--- src/rtl/rc4_pkg.sv ---
`default_nettype none
// ============================================================================
// Module   : rc4_pkg
// Purpose  : Shared RC4 PRGA state encoding, message length and charset bounds
// Revision : 1.0
// ============================================================================
package rc4_pkg;

  localparam int MSG_LEN_DEFAULT = 32;

  localparam logic [7:0] c_CHAR_SPACE = 8'h20;
  localparam logic [7:0] c_CHAR_LO    = 8'h61;
  localparam logic [7:0] c_CHAR_HI    = 8'h7A;

  typedef enum logic [3:0] {
    ST_IDLE   = 4'd0,
    ST_INC_I  = 4'd1,
    ST_RD_SI_A = 4'd2,
    ST_RD_SI_L = 4'd3,
    ST_ADD_J  = 4'd4,
    ST_RD_SJ_A = 4'd5,
    ST_RD_SJ_L = 4'd6,
    ST_WR_SI  = 4'd7,
    ST_WR_SJ  = 4'd8,
    ST_RD_F_A = 4'd9,
    ST_RD_F_L = 4'd10,
    ST_WR_DEC = 4'd11,
    ST_INC_K  = 4'd12,
    ST_DONE   = 4'd13
  } state_t;

endpackage
`default_nettype wire

--- src/rtl/rc4_char_check.sv ---
`default_nettype none
// ============================================================================
// Module   : rc4_char_check
// Purpose  : Flags a byte as plaintext-legal (lower-case letter or space)
// Revision : 1.0
// ============================================================================
module rc4_char_check
  import rc4_pkg::*;
(
  input  logic [7:0] i_char,
  output logic       o_valid
);

  assign o_valid = (i_char == c_CHAR_SPACE) ||
                   ((i_char >= c_CHAR_LO) && (i_char <= c_CHAR_HI));

endmodule
`default_nettype wire

--- src/rtl/decrypt_message.sv ---
`default_nettype none
// ============================================================================
// Module   : decrypt_message
// Purpose  : RC4 PRGA over an externally keyed S-box, one byte per 12 cycles
// Revision : 1.0
// ============================================================================
module decrypt_message
  import rc4_pkg::*;
#(
  parameter int MSG_LEN = MSG_LEN_DEFAULT
) (
  input  logic       clk,
  input  logic       reset_n,
  input  logic       start,
  output logic       finish,
  output logic       invalid,
  output logic [7:0] s_addr,
  output logic [7:0] s_wrdata,
  output logic       s_wren,
  input  logic [7:0] s_rddata,
  output logic [4:0] enc_addr,
  input  logic [7:0] enc_rddata,
  output logic [4:0] dec_addr,
  output logic [7:0] dec_wrdata,
  output logic       dec_wren
);

  localparam logic [4:0] c_LAST_K = 5'(MSG_LEN - 1);

  state_t     r_state;
  state_t     w_state_nxt;
  logic [7:0] r_i, r_j, r_si, r_sj, r_f;
  logic [4:0] r_k;
  logic       r_invalid;
  logic [7:0] w_f_addr;
  logic [7:0] w_dec_byte;
  logic       w_char_ok;

  // Pre-swap sum equals post-swap sum, so the latched values address f directly
  assign w_f_addr   = r_si + r_sj;
  assign w_dec_byte = r_f ^ enc_rddata;

  rc4_char_check u_char_check (
    .i_char  (w_dec_byte),
    .o_valid (w_char_ok)
  );

  always_ff @(posedge clk) begin
    if (!reset_n) r_state <= ST_IDLE;
    else          r_state <= w_state_nxt;
  end

  always_comb begin
    w_state_nxt = r_state;
    unique case (r_state)
      ST_IDLE:    if (start) w_state_nxt = ST_INC_I;
      ST_INC_I:   w_state_nxt = ST_RD_SI_A;
      ST_RD_SI_A: w_state_nxt = ST_RD_SI_L;
      ST_RD_SI_L: w_state_nxt = ST_ADD_J;
      ST_ADD_J:   w_state_nxt = ST_RD_SJ_A;
      ST_RD_SJ_A: w_state_nxt = ST_RD_SJ_L;
      ST_RD_SJ_L: w_state_nxt = ST_WR_SI;
      ST_WR_SI:   w_state_nxt = ST_WR_SJ;
      ST_WR_SJ:   w_state_nxt = ST_RD_F_A;
      ST_RD_F_A:  w_state_nxt = ST_RD_F_L;
      ST_RD_F_L:  w_state_nxt = ST_WR_DEC;
      ST_WR_DEC:  w_state_nxt = w_char_ok ? ST_INC_K : ST_DONE;
      ST_INC_K:   w_state_nxt = (r_k == c_LAST_K) ? ST_DONE : ST_INC_I;
      ST_DONE:    w_state_nxt = ST_IDLE;
      default:    w_state_nxt = ST_IDLE;
    endcase
  end

  always_comb begin
    s_addr   = 8'h00;
    s_wrdata = 8'h00;
    s_wren   = 1'b0;
    dec_wren = 1'b0;
    unique case (r_state)
      ST_RD_SI_A: s_addr = r_i;
      ST_RD_SJ_A: s_addr = r_j;
      ST_WR_SI: begin
        s_addr   = r_i;
        s_wrdata = r_sj;
        s_wren   = 1'b1;
      end
      ST_WR_SJ: begin
        s_addr   = r_j;
        s_wrdata = r_si;
        s_wren   = 1'b1;
      end
      ST_RD_F_A:  s_addr = w_f_addr;
      ST_WR_DEC:  dec_wren = 1'b1;
      default:    s_addr = 8'h00;
    endcase
  end

  assign finish     = (r_state == ST_DONE);
  assign invalid    = r_invalid;
  assign enc_addr   = r_k;
  assign dec_addr   = r_k;
  assign dec_wrdata = w_dec_byte;

  always_ff @(posedge clk) begin
    if (!reset_n) begin
      r_i       <= 8'h00;
      r_j       <= 8'h00;
      r_k       <= 5'd0;
      r_si      <= 8'h00;
      r_sj      <= 8'h00;
      r_f       <= 8'h00;
      r_invalid <= 1'b0;
    end else begin
      unique case (r_state)
        ST_IDLE: if (start) begin
          r_i       <= 8'h00;
          r_j       <= 8'h00;
          r_k       <= 5'd0;
          r_invalid <= 1'b0;
        end
        ST_INC_I:   r_i  <= r_i + 8'd1;
        ST_RD_SI_L: r_si <= s_rddata;
        ST_ADD_J:   r_j  <= r_j + r_si;
        ST_RD_SJ_L: r_sj <= s_rddata;
        ST_RD_F_L:  r_f  <= s_rddata;
        ST_WR_DEC:  r_invalid <= ~w_char_ok;
        ST_INC_K:   if (r_k != c_LAST_K) r_k <= r_k + 5'd1;
        default:    r_f  <= r_f;
      endcase
    end
  end

endmodule
`default_nettype wire
--- config.mk ---
export PLATFORM = asap7
export DESIGN_NAME = decrypt_message
export DESIGN_NICKNAME = d
export VERILOG_FILES = /design/src/rtl/rc4_pkg.sv /design/src/rtl/rc4_char_check.sv /design/src/rtl/decrypt_message.sv
export SDC_FILE = /design/constraint.sdc
export NUM_CORES = 1
export LEC_CHECK = 0
export BUFFER_PORTS_ARGS = -buffer_cell BUFx2_ASAP7_75t_R
export CAP_MARGIN = 40
export CORE_UTILIZATION = 35
export CORNER = TC
export DETAILED_ROUTE_END_ITERATION = 8
export GPL_TIMING_DRIVEN = 1
export HOLD_SLACK_MARGIN = 12.0
export PLACE_DENSITY = 0.54
export RECOVER_POWER = 100
export SLEW_MARGIN = 30
export SYNTH_ARGS = -nofsm -noshare
export SYNTH_HDL_FRONTEND = slang
export SYNTH_SLANG_ARGS = --single-unit
--- constraint.sdc ---
# times in ps, capacitances in fF
create_clock -name clk -period 587 [get_ports clk]
set_clock_uncertainty 20 [all_clocks]
set_input_delay 88.05 -clock clk [delete_from_list [all_inputs] [get_ports clk]]
set_output_delay 88.05 -clock clk [all_outputs]
set_load 5 [all_outputs]
After elaboration in Yosys (flattened, before gate mapping) --
Cells that the tools add are included.
Word-level totals: word-level logic and storage cells 64, output and inout port bits 38, flip-flop bits (word level) 50, bits of input ports 19
Operators by class: bitwise gates (word level) 2, reductions and logical operators 14, mux-type cells 16, equal/unequal tests 18, add/subtract/negate cells 4, order comparisons 2
Operators with widths (number):
- 4-bit case mux with 13 select lines | 1
- 8-bit case mux with 2 select lines | 3
- 4-bit == test (second input constant) | 6
- 8-bit case mux with 3 select lines | 1
- 8-bit adder | 2
- 4-bit by 3-bit == test with 1-bit output (second input constant) | 4
- 5-bit two-way mux | 2
- 5-bit case mux with 2 select lines | 1
- 8-bit by 1-bit adder with 8-bit output (second input constant) | 1
- 4-bit by 2-bit == test with 1-bit output (second input constant) | 2
- 8-bit by 6-bit == test with 1-bit output (second input constant) | 1
- 8-bit by 7-bit greater-or-equal comparator with 1-bit output (second input constant) | 1
- 8-bit by 7-bit <= comparator with 1-bit output (second input constant) | 1
- 4-bit two-way mux | 2
- 8-bit two-way mux | 1
- 2-bit nonzero test | 4
- 8-bit bitwise XOR | 1
- 2-bit AND reduction | 3
- 2-bit OR reduction | 3
- 5-bit by 1-bit adder with 5-bit output (second input constant) | 1
- 5-bit == test (second input constant) | 1
- 5-bit inequality test (second input constant) | 1
- 4-bit by 1-bit == test with 1-bit output (second input constant) | 1
- 4-bit zero test | 1
- 7 further kinds | 11

Depth between registers and ports, before layout --
Gate-level depths: netlist of the first run.
word-level depth 6, mapped depth 11, depth with buffers taken out 10

Cells and area by module --
From an unflattened synthesis of the first run, not the netlist that was laid out.
Unflattened totals: cells, all modules 397, area total of the unflattened synthesis 51.015 um^2
Modules (own cells, without submodules):
- decrypt_message | area each 50.097 um^2, sequential area each 14.580 um^2, cells an instance 387, instances 1
- rc4_char_check | area each 0.919 um^2, sequential area each 0.000 um^2, cells an instance 10, instances 1

Worst setup path before layout of the first run --
No wires, ideal clock.
kind reg2out, start register r_si[0], end output s_addr[6], data required time 479.0 ps, path slack 147.8 ps, stages on the path, launching flop included 11, arrival 331.1 ps, cells stage by stage DFFHQNx1 BUFx3 OR2x2 INVx1 FAx1 MAJx2 MAJx2 MAJx2 MAJx2 XNOR2x1 AO222x2
Between the ends: cells in the longest elaborated chain, start to end 2
Ends and longest elaborated chain:
- from (decl) | RTL line decrypt_message.sv:32 | logic [7:0] r_i, r_j, r_si, r_sj, r_f;
- from (signal assigned) | RTL line decrypt_message.sv:122 | ST_RD_SI_L: r_si <= s_rddata;
- 8-bit adder | RTL line decrypt_message.sv:40 | assign w_f_addr = r_si + r_sj;
- 8-bit case mux with 3 select lines | RTL line decrypt_message.sv:79 | unique case (r_state)
- to (decl) | RTL line decrypt_message.sv:17 | output logic [7:0] s_addr,
No other way between the ends.

Worst setup path in the final report of the first run --
Ends and elaborated chain as after synthesis.

==> results.sh, run 1 <==
export IMPL_outcome="completed"
export IMPL_post_cts_resized=0
export IMPL_via_count=3404
export IMPL_rows=43
export IMPL_mostFrequentLayoutCells="BUFx2 (56), DFFHQNx1 (50), INVx1 (41), NAND2x1 (37), OA211x2 (34)"
export IMPL_cpMostUsedCell="MAJx2"
export IMPL_cp_required_ps=479
export IMPL_grt_total_usage_pct=6.47
export IMPL_fin_area_um2=53.0
export IMPL_final_common_cell="BUFx2"
export IMPL_wl_m4_um=61
export IMPL_ys_warn_count=1
export IMPL_core_area_um2=135
export IMPL_synthTopCellsByArea="DFFHQNx1 (30%), OA211x2 (8.3%), NAND2x1 (6.8%)"
export IMPL_dp_slack_ps=111
export IMPL_grt_max_degree=52
export IMPL_powerDensity_nw_per_um2=3980
export IMPL_synth_cell_type_count=38
export IMPL_p_leak_nw=50.9
export IMPL_finalWorstSetupSlack_ps=40.9
export IMPL_cts_buffers=5
export IMPL_port_buffers=56
export IMPL_wirelength_um=994
export IMPL_seq_area_frac_synth_pct=30.4
export IMPL_htree_levels=2
export IMPL_crit_family="adder cells"
export IMPL_wl_m2_um=427
export IMPL_finalHoldViolCount=0
export IMPL_reg2reg_depth=9
export IMPL_power_mw=0.211
export IMPL_min_period_ps=546
export IMPL_grt_pass1_wl_mm=1.59
export IMPL_place_hpwl_um=768
export IMPL_slowest_delay_ps=82
export IMPL_ir_worst_vdd_v=0.00123
export IMPL_place_inst=491
export IMPL_tritoncts="done"
export IMPL_start_util_pct=35.4
export IMPL_area_growth_pct=10.7
export IMPL_routedWlPerCell_um=1.99
export IMPL_cts_hold_buf=0
export IMPL_path_cells="OR2x2 > INVx1 > FAx1 > MAJx2 > MAJx2 > MAJx2 > MAJx2 > XNOR2x1 > AO222x2 > BUFx2"
export IMPL_clk_pin_slew_ps=31
export IMPL_worstMarginPinSlew_ps=171
export IMPL_tns_ps=0
export IMPL_detail_route_antenna_nets=0
export IMPL_worst_path_max_fanout=7
export IMPL_first_pass_iters=3
export IMPL_synth_seq_cells=50
export IMPL_synth_area_um2=47.9
export IMPL_yosysTopAreaCell="DFFHQNx1"
export IMPL_cp_depth=10
export IMPL_clock_latency_ps=61
export IMPL_drc=0
export IMPL_drv_slew=0
export IMPL_gp_congestion=0.532
export IMPL_n_fill_cell=700
export IMPL_min_period_over_period_pct=93.0
export IMPL_cp_num_buf_inv=2
export IMPL_start_kind="register"
export IMPL_nets=435
export IMPL_drive_gt1_share_pct=44.1
export IMPL_io_pins=57
export IMPL_critPathKind="reg2out"
export IMPL_rsz0062_at_grt="false"
export IMPL_max_freq_ghz=1.83
export IMPL_hp_class="in2reg"
export IMPL_maxCapViolations=0
export IMPL_drt_initial_drc_count=79
export IMPL_clock_sinks=50
export IMPL_die_height_um=13.7
export IMPL_crit_path_top_delay_cell="DFFHQNx1"
export IMPL_wl_m3_um=479
export IMPL_finalNonFillerCells=499
export IMPL_netlist_area_leader_share_pct=30.4
export IMPL_syn_inst=378
export IMPL_grt_pass1_vias=3252
export IMPL_maxSlewHeadroom_pct=46.5
export IMPL_hold_path_depth=2
export IMPL_die_w_um=13.7
export IMPL_n_antenna_cell=0
export IMPL_drt_vias_per_instance=6.82
export IMPL_cp_data_arrival_time_ps=438
export IMPL_cts_setup_buffers=0
export IMPL_grt_remaining_overflow=0
export IMPL_dpl_cell_area_um2=52.1
export IMPL_clockBufferDepth=2
export IMPL_clockRootBuffer="BUFx4"
export IMPL_avgSynthCellArea_um2=0.127
export IMPL_synth_nets=401
export IMPL_endpoint_kind="primary output"
export IMPL_finish_utilization_pct=39.2
export IMPL_final_setup_viol_count=0
export IMPL_dieArea_um2=188
export IMPL_hold_slack_ps=37.4
==> state kept, by name, indices dropped and copies added (netlist names) <==
signal and cells:
r_i 8, r_f 8, invalid 1, r_sj 8, r_state 4, r_si 8
dec_addr 5, r_j 8
==> final timing paths <==
kind	from	endpoint	slack (ps)
setup / recovery	r_si[0]	s_addr[6]	41
hold reg to reg	r_j[2]	r_j[2]	45
setup reg to reg	r_si[0]	r_j[7]	208
hold / removal	s_rddata[7]	r_sj[7]	37
==> per-layer routing <==
| metal | up-vias | global-route usage (%) | share of wire [%] |
|---|---|---|---|
| M7 | - | 0 | 0 |
| M6 | 0 | 0 | 0 |
| M5 | 0 | 1.80 | 2.6 |
| M4 | 32 | 2.16 | 6.1 |
| M3 | 137 | 12.6 | 48 |
| M2 | 1862 | 15.0 | 43 |
| M1 | 1373 | - | - |
==> cell type report <==
class,count,area [um2],share of cell area (%)
multi-input combinational,258,29.2,55.0
clock inverter,2,0.190,0.357
tap,86,2.51,4.73
timing repair buffer,56,4.08,7.70
clock buffer,6,0.714,1.35
inverter,41,1.79,3.38
sequential,50,14.6,27.5
==> Yosys cell counts <==
cell type and number:
NAND2x1 37, AND4x2 1, AOI221x1 1, AO221x1 1
AND3x1 15, OA21x2 11, BUFx3 4, AND5x1 2
INVx2 1, NOR2x1 10, AOI211x1 1, OR3x1 10
AO22x1 2, XOR2x2 11, OR2x2 11, MAJx2 10
AO222x2 7, BUFx4f 1, OAI22x1 9, AO211x2 1
AND2x2 14, AOI21x1 4, OA22x2 2, INVx1 40
BUFx6f 2, BUFx2 22, DFFHQNx1 50, AND4x1 6
AO32x1 3, XNOR2x2 15, XNOR2x1 2, OA211x2 34
AND2x4 1, OR4x1 7, AO21x1 20, OR5x1 1
FAx1 4, OAI21x1 5
==> power by group <==
group	switching [mW]	total (mW)	internal, mW
logic	0.0217	0.0407	0.0189
clock network	0.0349	0.0595	0.0246
registers	0.00642	0.111	0.104
total	0.0630	0.211	0.148
==> worst register-to-register path: cells and delay by family (launching register included) <==
family                   cells  stage delay, ps
adder cells (fa/ha/maj)      3             115
AO/OA/AOI/OAI                4              86
flip-flops                   1              82
AND/OR/NAND/NOR              1              38
XOR/XNOR                     1              37
==> cells by family (layout without fill, tap and decap cells) <==
group	count (synthesis)	count (layout)	share of synthesized area (%)
buf+inv	70	105	8.70
simple gates	115	115	21.8
flops	50	50	30.4
compound gates	101	101	25.2
fa+ha+maj	14	14	4.44
xor+xnor	28	28	9.43
No activity file was read; power rests on OpenSTA's default activity.
==> run 2: changes to the inputs <==
- CORE_UTILIZATION: 35 -> 62
- PLACE_DENSITY: 0.54 -> 0.86
==> run 2 against run 1 <==
Maximum frequency down 0.12%. Cell area down 1.8%. Combinational power about the same. Die area down 38%. Clock-buffer cell count up 1. Global-route usage up 3.7 points. Clock power down 26%. Power down 7.4%. First-iteration DRC count down 8.9%. Critical path depth unchanged. Worst setup slack worse by 0.66 ps. Largest cell class unchanged. Largest power group unchanged. Highest routed layer unchanged.
==> results.sh, run 2 (same netlist as run 1, synthesis figures left out) <==
export IMPL_multi_input_comb_area_um2=29.2
export IMPL_fin_area_um2=52.1
export IMPL_clockBufferDepth=2
export IMPL_path_cells="OR2x2 > INVx1 > FAx1 > MAJx2 > MAJx2 > MAJx2 > MAJx2 > XNOR2x1 > AO222x2 > BUFx2"
export IMPL_p_sw_share_pct=30.5
export IMPL_clkPwrFrac_pct=22.6
export IMPL_drc=0
export IMPL_first_pass_iters=4
export IMPL_endpoint_kind="primary output"
export IMPL_routedWlPerCell_um=1.93
export IMPL_start_kind="register"
export IMPL_worstMarginPinSlew_ps=168
export IMPL_start_util_pct=63.4
export IMPL_htree_levels=2
export IMPL_powerDensity_nw_per_um2=3750
export IMPL_grt_max_degree=52
export IMPL_final_common_cell="BUFx2"
export IMPL_maxSlewHeadroom_pct=47.7
export IMPL_place_hpwl_um=713
export IMPL_detail_route_antenna_nets=0
export IMPL_grt_total_usage_pct=10.1
export IMPL_rows=32
export IMPL_min_period_over_period_pct=93.2
export IMPL_cp_num_buf_inv=2
export IMPL_pwr_share_seq_pct=56.6
export IMPL_io_pins=57
export IMPL_crit_path_top_delay_cell="DFFHQNx1"
export IMPL_clock_latency_ps=58
export IMPL_final_setup_viol_count=0
export IMPL_core_area_um2=75.6
export IMPL_cpMostUsedCell="MAJx2"
export IMPL_p_leak_nw=50.4
export IMPL_register_area_um2=14.6
export IMPL_clockRootBuffer="BUFx2"
export IMPL_n_fill_cell=422
export IMPL_cp_required_ps=479
export IMPL_gp_congestion=0.545
export IMPL_p_comb_share_pct=20.8
export IMPL_wirelength_um=921
export IMPL_mostFrequentLayoutCells="BUFx2 (63), DFFHQNx1 (50), INVx1 (41), NAND2x1 (37), OA211x2 (34)"
export IMPL_min_period_ps=547
export IMPL_tritoncts="done"
export IMPL_clock_sinks=50
export IMPL_drv_slew=0
export IMPL_max_freq_ghz=1.83
export IMPL_clk_pin_slew_ps=45
export IMPL_ir_worst_vdd_v=0.00115
export IMPL_grt_remaining_overflow=0
export IMPL_cts_setup_buffers=0
export IMPL_finalHoldViolCount=0
export IMPL_critPathKind="reg2out"
export IMPL_outcome="completed"
export IMPL_drive_gt1_share_pct=44.1
export IMPL_slowest_delay_ps=84
export IMPL_nets=435
export IMPL_cts_buffers=5
export IMPL_die_w_um=10.8
export IMPL_dpl_cell_area_um2=51.5
export IMPL_n_antenna_cell=0
export IMPL_via_count=3540
export IMPL_cp_data_arrival_time_ps=439
export IMPL_grt_pass1_wl_mm=1.52
export IMPL_area_growth_pct=8.67
export IMPL_drt_initial_drc_count=72
export IMPL_die_height_um=10.8
export IMPL_grt_pass1_vias=3382
export IMPL_tns_ps=0
export IMPL_drt_vias_per_instance=7.42
export IMPL_hp_class="in2reg"
export IMPL_hold_slack_ps=37.4
export IMPL_crit_family="adder cells"
export IMPL_maxCapViolations=0
export IMPL_rsz0062_at_grt="false"
export IMPL_dieArea_um2=116
export IMPL_post_cts_resized=0
export IMPL_p_sw_mw=0.0596
export IMPL_p_int_mw=0.136
export IMPL_worst_path_max_fanout=7
export IMPL_port_buffers=56
export IMPL_cts_hold_buf=0
## run 2: worst paths after layout
kind              cells after the start  slack (ps)         from        end
setup / recovery                     10          40      r_si[0]  s_addr[6]
hold / removal                        2          37  s_rddata[0]    r_sj[0]
setup reg to reg                      9         204      r_si[0]     r_j[7]
hold reg to reg                       2          45       r_j[2]     r_j[2]
## run 2: metrics by stage
stage	setup slack, ps	cells	utilization, %	total power, mW
floorplan	148	378	-	0.150
global placement	116	469	68.1	0.155
detailed placement	112	469	68.1	0.156
CTS	39.5	477	68.9	0.196
global route	27.5	477	68.9	0.201
finish	40.2	477	68.9	0.195
## run 2: layout make-up
type / count / share of cell area, %
multi-input cells: 258 / 56.0
clock inverters: 1 / 0.140
flip-flops and latches: 50 / 28.0
well taps: 64 / 3.58
clock buffers: 7 / 0.980
inverters: 41 / 3.44
repair buffers: 56 / 7.84
## run 2: per-layer routing
layer	vias up	wire (um)	track usage, %
M1	1373	-	-
M2	1923	334	22.2
M3	197	458	20.6
M4	47	84	3.07
M5	0	43	3.56
M6	0	0	0
M7	-	0	0
## run 2: power groups by stage
stage,logic (mW),clock network (mW),registers (mW)
2_1_floorplan,0.0389,0,0.111
3_3_place_gp,0.0398,0,0.115
3_5_place_dp,0.0404,0,0.115
4_1_cts,0.0406,0.0445,0.110
5_1_grt,0.0425,0.0475,0.111
6_report,0.0406,0.0443,0.111
==> run 3: changes to the inputs <==
- ABC_AREA: unset -> 1
- CORE_UTILIZATION: 62 -> 63
- PLACE_DENSITY: 0.86 -> 0.87
==> run 3 against run 2 <==
Clock-buffer cell count unchanged. Largest cell class unchanged. Sequential share of layout area fell by 2.5 points. Cell area increased by 9.9%. Global-route usage decreased by 0.46 points. Worst setup slack better by 63 ps. Critical path depth is 4 lower. Hold slack gained 4.5 ps. Maximum frequency is 13% higher. Via count increased by 6.7%. Sequential cell count did not move.
==> results.sh, run 3 <==
export IMPL_drt_initial_drc_count=99
export IMPL_clkPwrFrac_pct=29.0
export IMPL_min_period_ps=484
export IMPL_grt_pass1_vias=3596
export IMPL_cp_required_ps=479
export IMPL_cts_hold_buf=0
export IMPL_n_antenna_cell=0
export IMPL_worst_r2r_startpoint="r_state[2]"
export IMPL_clock_sinks=50
export IMPL_seq_area_frac_synth_pct=27.6
export IMPL_synth_comb_area_leader="compound AO/OA/AOI/OAI gates"
export IMPL_area_growth_pct=8.51
export IMPL_p_comb_share_pct=18.2
export IMPL_rrSetupSlack_ps=227
export IMPL_timing_rr_end="r_j[0]"
export IMPL_wirelength_um=953
export IMPL_clockBufferDepth=2
export IMPL_setup_worst_path_end="s_addr[2]"
export IMPL_place_hpwl_um=795
export IMPL_cp_startpoint="r_state[0]"
export IMPL_power_mw=0.202
export IMPL_cts_setup_buffers=0
export IMPL_pwr_share_seq_pct=52.9
export IMPL_p_leak_nw=54.0
export IMPL_drc=0
export IMPL_grt_busiest_layer="M2"
export IMPL_nets=513
export IMPL_synthFlopType="DFFHQNx1"
export IMPL_maxCapViolations=0
export IMPL_routedWlPerCell_um=1.71
export IMPL_port_buffers=56
export IMPL_htree_levels=2
export IMPL_p_int_mw=0.144
export IMPL_gp_congestion=0.539
export IMPL_die_height_um=11.2
export IMPL_synthTopCellsByArea="DFFHQNx1 (28%), NAND2x1 (8.0%), INVx1 (6.9%)"
export IMPL_synth_xor_xnor_area_share_pct=8.21
export IMPL_clock_latency_ps=57
export IMPL_worstMarginPinSlew_ps=136
export IMPL_synth_seq_cells=50
export IMPL_m2_usage_pct=20.7
export IMPL_drv_slew=0
export IMPL_min_period_over_period_pct=82.4
export IMPL_final_common_cell="INVx1"
export IMPL_grt_total_usage_pct=9.68
export IMPL_grt_util_m4_pct=2.91
export IMPL_outcome="completed"
export IMPL_cts_buffers=5
export IMPL_synth_most_common_cell="INVx1"
export IMPL_p_sw_mw=0.0580
export IMPL_syn_inst=447
export IMPL_max_freq_ghz=2.07
export IMPL_hold_slack_ps=42.0
export IMPL_mostFrequentLayoutCells="INVx1 (87), BUFx2 (62), NAND2x1 (52), DFFHQNx1 (50), NOR2x1 (31)"
export IMPL_core_area_um2=80.8
export IMPL_drt_vias_per_instance=6.79
export IMPL_ir_worst_vdd_v=0.00136
export IMPL_globalRoutem3Util_pct=20.6
export IMPL_synth_cell_type_count=40
export IMPL_synth_compound_area_share_pct=25.6
export IMPL_post_cts_resized=0
export IMPL_min_from="r_i[1]"
export IMPL_tritoncts="done"
export IMPL_die_w_um=11.2
export IMPL_tns_ps=0
export IMPL_cp_data_arrival_time_ps=376
export IMPL_endpoint_kind="primary output"
export IMPL_first_pass_iters=6
export IMPL_grt_pass1_wl_mm=1.57
export IMPL_clk_pin_slew_ps=44
export IMPL_synth_area_um2=52.8
export IMPL_synth_nets=470
export IMPL_start_kind="register"
export IMPL_rsz0062_at_grt="false"
export IMPL_synth_common_cells="INVx1 (83), DFFHQNx1 (50), NAND2x1 (48)"
export IMPL_yosys_area_share_adder_pct=2.29
export IMPL_final_setup_viol_count=0
export IMPL_maxSlewHeadroom_pct=57.6
export IMPL_synth_simple_area_share_pct=25.1
export IMPL_via_count=3776
export IMPL_avgSynthCellArea_um2=0.118
export IMPL_fin_area_um2=57.2
export IMPL_dieArea_um2=124
export IMPL_grt_remaining_overflow=0
export IMPL_finalHoldViolCount=0
export IMPL_io_pins=57
export IMPL_netlist_area_leader_share_pct=27.6
export IMPL_drive_gt1_share_pct=32.0
export IMPL_powerDensity_nw_per_um2=3540
export IMPL_p_sw_share_pct=28.6
export IMPL_dpl_cell_area_um2=57.1
export IMPL_critPathKind="reg2out"
export IMPL_reg2reg_depth=7
export IMPL_clockRootBuffer="BUFx2"
export IMPL_rows=33
export IMPL_detail_route_antenna_nets=0
export IMPL_async_reset_ff_share_pct=0
export IMPL_yosysTopAreaCell="DFFHQNx1"
export IMPL_ys_warn_count=1
export IMPL_worst_path_max_fanout=10
export IMPL_grt_max_degree=35
export IMPL_hp_class="reg2reg"
export IMPL_start_util_pct=65.3
export IMPL_n_fill_cell=415
==> run 3: cell types whose count changed in the layout (fill, tap and decap cells not counted), moves of 7 or more <==
cell,delta
OR2x2,-8
AOI21x1,+17
OR4x1,-7
NAND2x1,+15
OAI22x1,-8
OA211x2,-8
AND3x1,-8
INVx1,+46
MAJx2,-7
NOR2x1,+21
OAI21x1,+14
AO222x2,-7
==> run 3: power groups by stage <==
stage / registers [mW] / logic (mW) / clock network (mW)
2_1_floorplan: 0.111 / 0.0337 / 0
3_3_place_gp: 0.112 / 0.0375 / 0
3_5_place_dp: 0.112 / 0.0380 / 0
4_1_cts: 0.107 / 0.0381 / 0.0587
5_1_grt: 0.107 / 0.0386 / 0.0615
6_report: 0.107 / 0.0368 / 0.0586
==> run 3: worst min path at each step <==
| stage | end | slack [ps] | depth (start not counted) |
|---|---|---|---|
| after CTS | r_i[3] | 42 | 1 |
| after floorplan | r_i[3] | 40 | 1 |
| after global placement | r_i[1] | 43 | 1 |
| after global routing | r_i[3] | 45 | 1 |
| after detailed placement | r_i[3] | 44 | 1 |
| final | r_i[1] | 42 | 1 |
==> run 3: metal layers <==
layer,vias to the layer above,wire length (um)
M2,1999,343
M7,-,0
M1,1517,-
M6,0,0
M5,0,31
M3,224,484
M4,36,93
==> run 3: area by class of cell <==
type,instances,area [um2],area share [%]
sequential,50,14.6,25.5
multi-input combinational,286,31.7,55.4
tap,66,1.92,3.36
clock buffer,7,0.875,1.53
inverter,91,4.08,7.13
timing repair buffer,56,4.08,7.13
==> run 3: per-stage QoR <==
stage	util, %	std cells	setup WS, ps
after global placement	70.6	549	183
after CTS	71.7	556	106
final	70.8	556	103
after detailed placement	70.6	549	178
after floorplan	-	447	232
after global routing	70.8	556	89.3
==> run 3: cells by family after synthesis <==
kind of cell | Yosys count
and+or+nand+nor | 135
AOI/OAI and AO/OA | 117
buffers and inverters | 111
DFF | 50
xor gates and xnor gates | 27
adders and majority gates | 7
==> run 3: critical path, stage by stage, from the launching register on <==
cell and delay, ps:
DFFHQNx1 79, NAND2x1 46, NOR2x1 44, AO21x1 54, AND2x2 34, AO221x1 30
BUFx2 28
